===== src/rtl/rv32_mmio_uart_tx.sv =====
// Memory-mapped UART transmitter: a 16-byte register window on the core data bus
// feeding a small TX FIFO that is serialised as 8N1 frames on the tx pin.
module rv32_mmio_uart_tx #(
  parameter logic [31:0] BASE_ADDR     = 32'h8000_0000,
  parameter int unsigned CLK_DIV_RESET = 434,
  parameter int unsigned FIFO_DEPTH    = 8
) (
  input  logic        clk,
  input  logic        resetn,
  input  logic [31:0] data_request_addr,
  input  logic [1:0]  data_request_op,
  input  logic [31:0] data_request_data,
  output logic        request_done,
  output logic [31:0] data,
  output logic        tx,
  output logic        tx_idle
);

  localparam logic [1:0] MEM_NOP   = 2'd0;
  localparam logic [1:0] MEM_READ  = 2'd1;
  localparam logic [1:0] MEM_WRITE = 2'd2;
  localparam int PTR_W = $clog2(FIFO_DEPTH);
  localparam int CNT_W = PTR_W + 1;
  localparam logic [CNT_W-1:0] DEPTH_CNT = CNT_W'(FIFO_DEPTH);

  typedef enum logic [1:0] {IDLE, START, DATA, STOP} state_t;

  state_t            state, state_n;
  logic [15:0]       timer, timer_n;
  logic [2:0]        bit_idx, bit_n;
  logic [7:0]        shift, shift_n;
  logic              pop;

  logic [7:0]        mem [FIFO_DEPTH];
  logic [PTR_W-1:0]  wptr, rptr;
  logic [CNT_W-1:0]  count;
  logic              fifo_full, fifo_empty;

  logic [15:0]       divisor;
  logic              overflow;
  logic              hit, rd, wr, push;
  logic [1:0]        reg_idx;
  logic [31:0]       status, rdata;
  logic              unused_bits;

  assign unused_bits = ^{data_request_addr[1:0], data_request_data[31:16]};

  assign hit     = resetn && (data_request_op != MEM_NOP) &&
                   (data_request_addr[31:4] == BASE_ADDR[31:4]);
  assign rd      = hit && (data_request_op == MEM_READ);
  assign wr      = hit && (data_request_op == MEM_WRITE);
  assign reg_idx = data_request_addr[3:2];

  assign request_done = hit;

  assign fifo_full  = (count == DEPTH_CNT);
  assign fifo_empty = (count == '0);
  // A push against a full FIFO is dropped even when a pop happens on the same edge.
  assign push       = wr && (reg_idx == 2'd0) && !fifo_full;

  assign tx_idle = (state == IDLE) && fifo_empty;

  always_comb begin
    status       = '0;
    status[0]    = fifo_full;
    status[1]    = fifo_empty;
    status[2]    = (state != IDLE);
    status[3]    = overflow;
    status[11:8] = 4'(count);
  end

  always_comb begin
    rdata = '0;
    case (reg_idx)
      2'd1:    rdata = status;
      2'd2:    rdata = {16'd0, divisor};
      default: rdata = '0;
    endcase
  end

  always_ff @(posedge clk or negedge resetn) begin
    if (!resetn) begin
      data     <= '0;
      overflow <= 1'b0;
      divisor  <= 16'(CLK_DIV_RESET);
    end else begin
      if (rd) data <= rdata;
      if (rd && reg_idx == 2'd1) overflow <= 1'b0;
      else if (wr && reg_idx == 2'd0 && fifo_full) overflow <= 1'b1;
      if (wr && reg_idx == 2'd2)
        divisor <= (data_request_data[15:0] == 16'd0) ? 16'd1 : data_request_data[15:0];
    end
  end

  always_ff @(posedge clk) begin
    if (push) mem[wptr] <= data_request_data[7:0];
  end

  always_ff @(posedge clk or negedge resetn) begin
    if (!resetn) begin
      wptr  <= '0;
      rptr  <= '0;
      count <= '0;
    end else begin
      if (push) wptr <= wptr + 1'b1;
      if (pop)  rptr <= rptr + 1'b1;
      case ({push, pop})
        2'b10:   count <= count + 1'b1;
        2'b01:   count <= count - 1'b1;
        default: count <= count;
      endcase
    end
  end

  always_ff @(posedge clk or negedge resetn) begin
    if (!resetn) begin
      state   <= IDLE;
      timer   <= '0;
      bit_idx <= '0;
      shift   <= '0;
    end else begin
      state   <= state_n;
      timer   <= timer_n;
      bit_idx <= bit_n;
      shift   <= shift_n;
    end
  end

  // The bit timer is only reloaded at bit boundaries, so a divisor change lands on the next bit.
  always_comb begin
    state_n = state;
    timer_n = timer;
    bit_n   = bit_idx;
    shift_n = shift;
    pop     = 1'b0;
    tx      = 1'b1;
    case (state)
      IDLE: begin
        if (!fifo_empty) begin
          pop     = 1'b1;
          shift_n = mem[rptr];
          timer_n = divisor;
          state_n = START;
        end
      end
      START: begin
        tx = 1'b0;
        if (timer < 16'd2) begin
          timer_n = divisor;
          bit_n   = 3'd0;
          state_n = DATA;
        end else begin
          timer_n = timer - 16'd1;
        end
      end
      DATA: begin
        tx = shift[bit_idx];
        if (timer < 16'd2) begin
          timer_n = divisor;
          if (bit_idx == 3'd7) state_n = STOP;
          else                 bit_n   = bit_idx + 3'd1;
        end else begin
          timer_n = timer - 16'd1;
        end
      end
      STOP: begin
        if (timer < 16'd2) begin
          if (!fifo_empty) begin
            pop     = 1'b1;
            shift_n = mem[rptr];
            timer_n = divisor;
            state_n = START;
          end else begin
            state_n = IDLE;
          end
        end else begin
          timer_n = timer - 16'd1;
        end
      end
      default: state_n = IDLE;
    endcase
  end

endmodule


===== config.mk =====
export PLATFORM = asap7
export DESIGN_NAME = rv32_mmio_uart_tx
export DESIGN_NICKNAME = d
export VERILOG_FILES = /design/src/rtl/rv32_mmio_uart_tx.sv
export SDC_FILE = /design/constraint.sdc
export NUM_CORES = 1
export LEC_CHECK = 0
export BUFFER_PORTS_ARGS = -buffer_cell BUFx4_ASAP7_75t_R
export CAP_MARGIN = 0
export CORE_ASPECT_RATIO = 1.1
export CORE_MARGIN = 1.2
export CORE_UTILIZATION = 40
export CORNER = TC
export CTS_CLUSTER_SIZE = 16
export DETAILED_ROUTE_END_ITERATION = 10
export PLACE_DENSITY = 0.67
export RECOVER_POWER = 100
export SLEW_MARGIN = 20
export SYNTH_ARGS = -nofsm -noshare
export SYNTH_HDL_FRONTEND = slang
export SYNTH_SLANG_ARGS = --single-unit

===== constraint.sdc =====
# times in ps, capacitances in fF
create_clock -name clk -period 460 [get_ports clk]
set_input_delay 92 -clock clk [delete_from_list [all_inputs] [get_ports clk]]
set_output_delay 92 -clock clk [all_outputs]
set_load 2 [all_outputs]

=== Yosys cells after proc, flatten, opt, wreduce, memory -nomap -nowiden ===
Memory sizes are Yosys's and may differ from the RTL's.
Index checks and enable logic that the tools add are counted.

* Bits in registers: 88
* Bits in writable memories: 64
* Output and inout bits: 35
* Logic and storage cells: 93
* Memories kept: 1

{| class="wikitable"
|+ Memories
! name !! depth !! bits a word !! rd ports !! clocked after Yosys merged registers in !! wr ports !! RTL line !! text
|-
| mem || 8 || 8 || 1 || 0 || 1 || 34 || <nowiki>logic [7:0] mem [FIFO_DEPTH];</nowiki>
|}

* Add/subtract/negate cells: 6
* $lt $le $gt $ge: 2
* Eq/ne operators: 18
* Multiplexer cells: 31
* Reductions and logical operators: 25

{| class="wikitable"
|+ Operator list
! cell !! number
|-
| 2-to-1 mux 16 bit || 4
|-
| one-hot mux 16 bit (3 select lines) || 1
|-
| one-hot mux 16 bit (2 select lines) || 1
|-
| == test 28 bit, second input constant || 1
|-
| zero test 16 bit || 1
|-
| < comparator 16 x 2 -> 1 bit, second input constant || 1
|-
| 2-to-1 mux 8 bit || 2
|-
| one-hot mux 8 bit (2 select lines) || 1
|-
| subtractor 16 x 1 -> 16 bit, second input constant || 1
|-
| inequality test 2 bit, second input constant || 6
|-
| nonzero test 2 bit || 6
|-
| == test 2 bit, second input constant || 5
|-
| logical AND 1 bit || 10
|-
| 2-to-1 mux 2 bit || 5
|-
| adder 3 x 1 -> 3 bit, second input constant || 3
|-
| 2-to-1 mux 3 bit || 3
|-
| == test 2 x 1 -> 1 bit, second input constant || 4
|-
| 2-to-1 mux 1 bit || 8
|-
| one-hot mux 2 bit (4 select lines) || 1
|-
| one-hot mux 4 bit (2 select lines) || 1
|-
| one-hot mux 3 bit (2 select lines) || 1
|-
| AND reduction 5 bit || 1
|-
| adder 4 x 1 -> 4 bit, second input constant || 1
|-
| == test 4 bit, second input constant || 1
|-
| other kinds (11) || 13
|}

=== Depth between registers and ports, before layout ===
* Depth after elaboration: 8
* Depth in mapped cells: 11

=== Least setup slack after synthesis ===
No wires, ideal clock.

* Path kind: input -> register
* From: in data_request_addr[7]
* To: reg count[2]
* Setup time: 22.2 ps
* Arrival time: 395.2 ps
* Required time: 437.8 ps
* Slack: 42.6 ps
* Stages: 10
* Path buffers: 1
* Path through: OR4x1 > OR5x1 > OR4x2 > BUFx6f > OAI21x1 > INVx1 > FAx1 > AND2x2 > OR3x1 > AND4x1

* Word-level cells in the longest chain between the ends: 7

{| class="wikitable"
|+ RTL lines
! item !! RTL line !! text
|-
| from (decl) || 10 || <nowiki>input logic [31:0] data_request_addr,</nowiki>
|-
| == test 28 bit * || 49 || <nowiki>(data_request_addr[31:4] == BASE_ADDR[31:4]);</nowiki>
|-
| logical AND 1 bit * || 48 || <nowiki>assign hit = resetn && (data_request_op != MEM_NOP) &&</nowiki>
|-
| logical AND 1 bit * || 51 || <nowiki>assign wr = hit && (data_request_op == MEM_WRITE);</nowiki>
|-
| logical AND 1 bit * (2 in series) || 59 || <nowiki>assign push = wr && (reg_idx == 2'd0) && !fifo_full;</nowiki>
|-
| == test 2 x 1 -> 1 bit or == test 2 bit (tied branches) || 107 || <nowiki>case ({push, pop})</nowiki>
|-
| one-hot mux 4 bit (2 select lines) or nonzero test 2 bit (tied branches) || -- ||
|-
| to (signal assigned) || 108 || <nowiki>2'b10: count <= count + 1'b1;</nowiki>
|-
| to (signal assigned) || 109 || <nowiki>2'b01: count <= count - 1'b1;</nowiki>
|-
| to (signal assigned) || 110 || <nowiki>default: count <= count;</nowiki>
|-
| to (decl) || 36 || <nowiki>logic [CNT_W-1:0] count;</nowiki>
|}

Mark *: on every way between the ends. The rest lies on a longest branch, timed or not.
A chain may end at the register's enable or synchronous reset.

=== Worst setup path in the final report ===
* From: reg bit_idx[1]
* To: out tx

* Word-level cells in the longest chain between the ends: 3

{| class="wikitable"
|+ RTL lines
! item !! RTL line !! text
|-
| from (decl) || 30 || <nowiki>logic [2:0] bit_idx, bit_n;</nowiki>
|-
| from (signal assigned) || 124 || <nowiki>bit_idx <= bit_n;</nowiki>
|-
| binary-select mux 1 bit (select 3 bit) || 157 || <nowiki>tx = shift[bit_idx];</nowiki>
|-
| 2-to-1 mux 1 bit (implied by the code) || 157 ||
|-
| one-hot mux 1 bit (2 select lines) || 137 || <nowiki>case (state)</nowiki>
|-
| to (decl) || 15 || <nowiki>output logic tx,</nowiki>
|}

Every way passes these cells. The select of a mux whose other input is x is not followed.

==> metrics.md <==
| Metric | Value |
|---|---|
| Hold Crit Start | data_request_data[14] |
| Outcome | finished, violations left |
| Synth area leaders | DFFASRHQNx1 26%, DFFHQNx1 18%, NAND2x1 10% |
| GRT Total Usage | 7.184% |
| Final-report max-slew violation count | 73 |
| Synthesized area | 104.8 um2 |
| CP most frequent cell | OA21x2 |
| Most common library cells after synthesis | 124 x NAND2x1, 104 x OA21x2, 91 x INVx1 |
| Critical path's top delay family | compound AO/OA/AOI/OAI gates |
| Critical path arrival | 339 ps |
| Failing checks | slew limit |
| Vias | 7,200 |
| CTS tree | built |
| Largest net degree at the start of global routing | 73 |
| Worst R2R Path Depth | 9 |
| Largest area contributor in the netlist | DFFASRHQNx1 |
| Least-Margin Pin Slew | 331.9 ps |
| Top fanout value on the critical path | 8 |
| R2R Path End | count[2] |
| Achievable Freq | 2323 MHz |
| I/O Buffers | 68 |
| Seq/Total Area, Yosys | 43.84% |
| H-tree levels | 4 |
| RSZ-0062 raised after global routing | false |
| Syn Area/Cell | 0.1332 um2 |
| DRC | 0 |
| Layout area overhead | 15.77% |
| CTS root buf | BUFx4 |
| IO Count | 103 |
| Max clock buf depth | 2 |
| Flops & latches, synth | 136 |
| Core ar. | 257.6 um2 |
| Placed cells | 1,010 |
| Final worst slack | 29.49 ps |
| Vias in the first global route | 6,604 |
| Crit path buf inv count | 2 |
| Clk Latency, worst-skew pair | 86 ps |
| Count leader, synth | NAND2x1 |
| ANT cells | 0 |
| Routed len/inst | 1.945 um |
| Grt ovf | 0 |
| Hold endpoint | divisor[14] |
| Crit path required time | 368 ps |
| First-pass GRT wire length | 3225 um |
| Clock Skews | 7.471 ps |
| Site Rows | 62 |
| Pre-CTS setup slack | 21.68 ps |
| Unique masters post-synth | 34 |
| Leak pwr | 116.6 nW |
| Starting density of the core | 40.69% |
| Final Util | 47.11% |
| Num CTS Buffers | 17 |
| GP Congestion | 0.5480 |
| Vias/cell | 6.903 |
| CP cell instances | INVx1 > OA211x2 > OA21x2 > OR4x1 > OA21x2 > BUFx4 |
| Cts hold-fix bufs | 0 |
| Critical-path top delay cell | DFFASRHQNx1 |
| Die Y | 19.38 um |
| Worst Setup Start Kind | register |
| Ys Warns | 1 |
| Share of layout cells above drive strength 1 | 31.34% |
| PD cells | 5763 nW/um2 |
| Fin cells | 1,043 |
| Die Wd | 17.84 um |
| Max cap viols | 0 |
| First-pass DRT Iterations | 4 |
| Dominant synthesized flop cell | DFFASRHQNx1 |
| Total Nets Final | 975 |
| Worst hold stages | 2 |
| Worst vdd ir | 0.002585 V |
| Die footprint | 345.6 um2 |
| Hold crit path type | in2reg |
| Area share of the largest cell type after synthesis | 26.04% |
| Async set or reset register ratio after synthesis | 52.94% |
| Slew HR | -3.729% |
| Starting DRT DRC Count | 200 |
| Period utilization | 93.59% |
| Worst path depth | 6 |
| Final TNS setup | 0 ps |
| Post-cts gate resize count | 0 |
| Hold Vio Cnt, Final | 0 |
| Worst-path clk slew | 17 ps |
| R2R setup slack | 64 ps |
| Synthesized instance count | 787 |
| DRT antenna net count | 0 |
| Clk sink count | 136 |
| Final setup fails | 0 |
| Critical Path Max Stage Delay | 84 ps |
| DP HPWL | 1409 um |
| R2r startpoint | timer[4] |
| CP Capture Type | output port |
| WS Path Type | reg2out |
| Crit path time final | 430.5 ps |
| Routed wire length | 2029 um |
==> flip-flops by register name (all words and copies together), names as in the netlist <==
signal,count
mem,64
timer,16
bit_idx,3
overflow,1
rptr,3
data,16
state,2
wptr,3
shift,8
count,4
divisor,16
==> cell usage in the layout (no fill, tap or decap), types with 9 or more instances in the layout <==
cell type	netlist	layout
NAND2x1	124	124
OA21x2	104	104
INVx1	91	91
DFFASRHQNx1	72	72
TIEHIx1	1	72
BUFx4	0	69
DFFHQNx1	64	64
AO21x1	36	36
OA211x2	29	29
OR3x1	27	27
OAI21x1	27	27
OR4x1	19	20
NOR2x1	17	17
BUFx10	0	17
TIELOx1	1	16
OR2x2	15	15
OR5x1	14	14
AND3x1	13	13
BUFx2	56	13
OAI22x1	11	11
AND4x1	9	9
==> layout make-up <==
class | instances | area (um2)
flip-flops and latches | 136 | 45.96
inverters | 91 | 3.980
well taps | 124 | 3.616
clock inverters | 14 | 2.872
fillers | 1339 | 136.3
clock buffers | 18 | 3.572
multi-input cells | 486 | 49.13
repair buffers | 86 | 8.384
tie cells | 88 | 3.849
==> worst max-delay path by stage <==
| stage | startpoint | end |
|---|---|---|
| 2_1_floorplan | data_request_addr[7] | count[2] |
| 3_3_place_gp | data_request_addr[7] | mem[7][0] |
| 3_5_place_dp | data_request_addr[7] | mem[7][5] |
| 4_1_cts | bit_idx[0] | tx |
| 5_1_grt | bit_idx[1] | tx |
| 6_report | bit_idx[1] | tx |
==> worst reg2reg max path: stages (launching register included) <==
cell	delay, ps
DFFASRHQNx1	78
AND4x1	42
AND5x1	50
OA21x2	50
OAI21x1	27
INVx1	18
FAx1	29
AND2x2	34
NAND3x1	17
AND4x1	31
==> report_power, final <==
group	leakage, nW	total, W	internal, W	switching, W
registers	27.5	0.000311	0.000311	0.0000000000118
clock network	7.43	0.000358	0.000183	0.000174
logic	81.7	0.0000311	0.0000117	0.0000193
total	117	0.000699	0.000506	0.000194
==> routing by layer <==
| layer | wire, um | global-route usage, % | share of wire [%] |
|---|---|---|---|
| M6 | 0 | 0 | 0 |
| M3 | 1000 | 14.34 | 49 |
| M4 | 113 | 1.720 | 5.6 |
| M7 | 0 | 0 | 0 |
| M5 | 99 | 2.430 | 4.9 |
| M2 | 814 | 16.65 | 40 |
==> stage by stage <==
stage	hold slack (ps)	total power (W)	area, um2
after floorplan	54.77	0.0003358	108.6
after global placement	56.67	0.0003510	115.4
after detailed placement	56.80	0.0003510	115.4
after CTS	36.74	0.0007032	121.8
after global routing	32.59	0.0007166	121.4
final	37.82	0.0006995	121.4
==> timing repair <==
| item | in CTS | in global routing |
|---|---|---|
| setup buffers | 0 | 1 |
| setup endpoints to repair | 0 | 1 |
| hold endpoints to repair | 0 | 0 |
==> cells by family after synthesis <==
family / share of synthesized area [%]
AND/OR/NAND/NOR: 21.77
AO/OA/AOI/OAI: 23.55
buffers and inverters: 9.193
flip-flops: 43.84
XOR/XNOR: 1.377
other: 0.08345
adder cells (fa/ha/maj): 0.1947
Note: power is estimated with default switching activity, not from simulation.
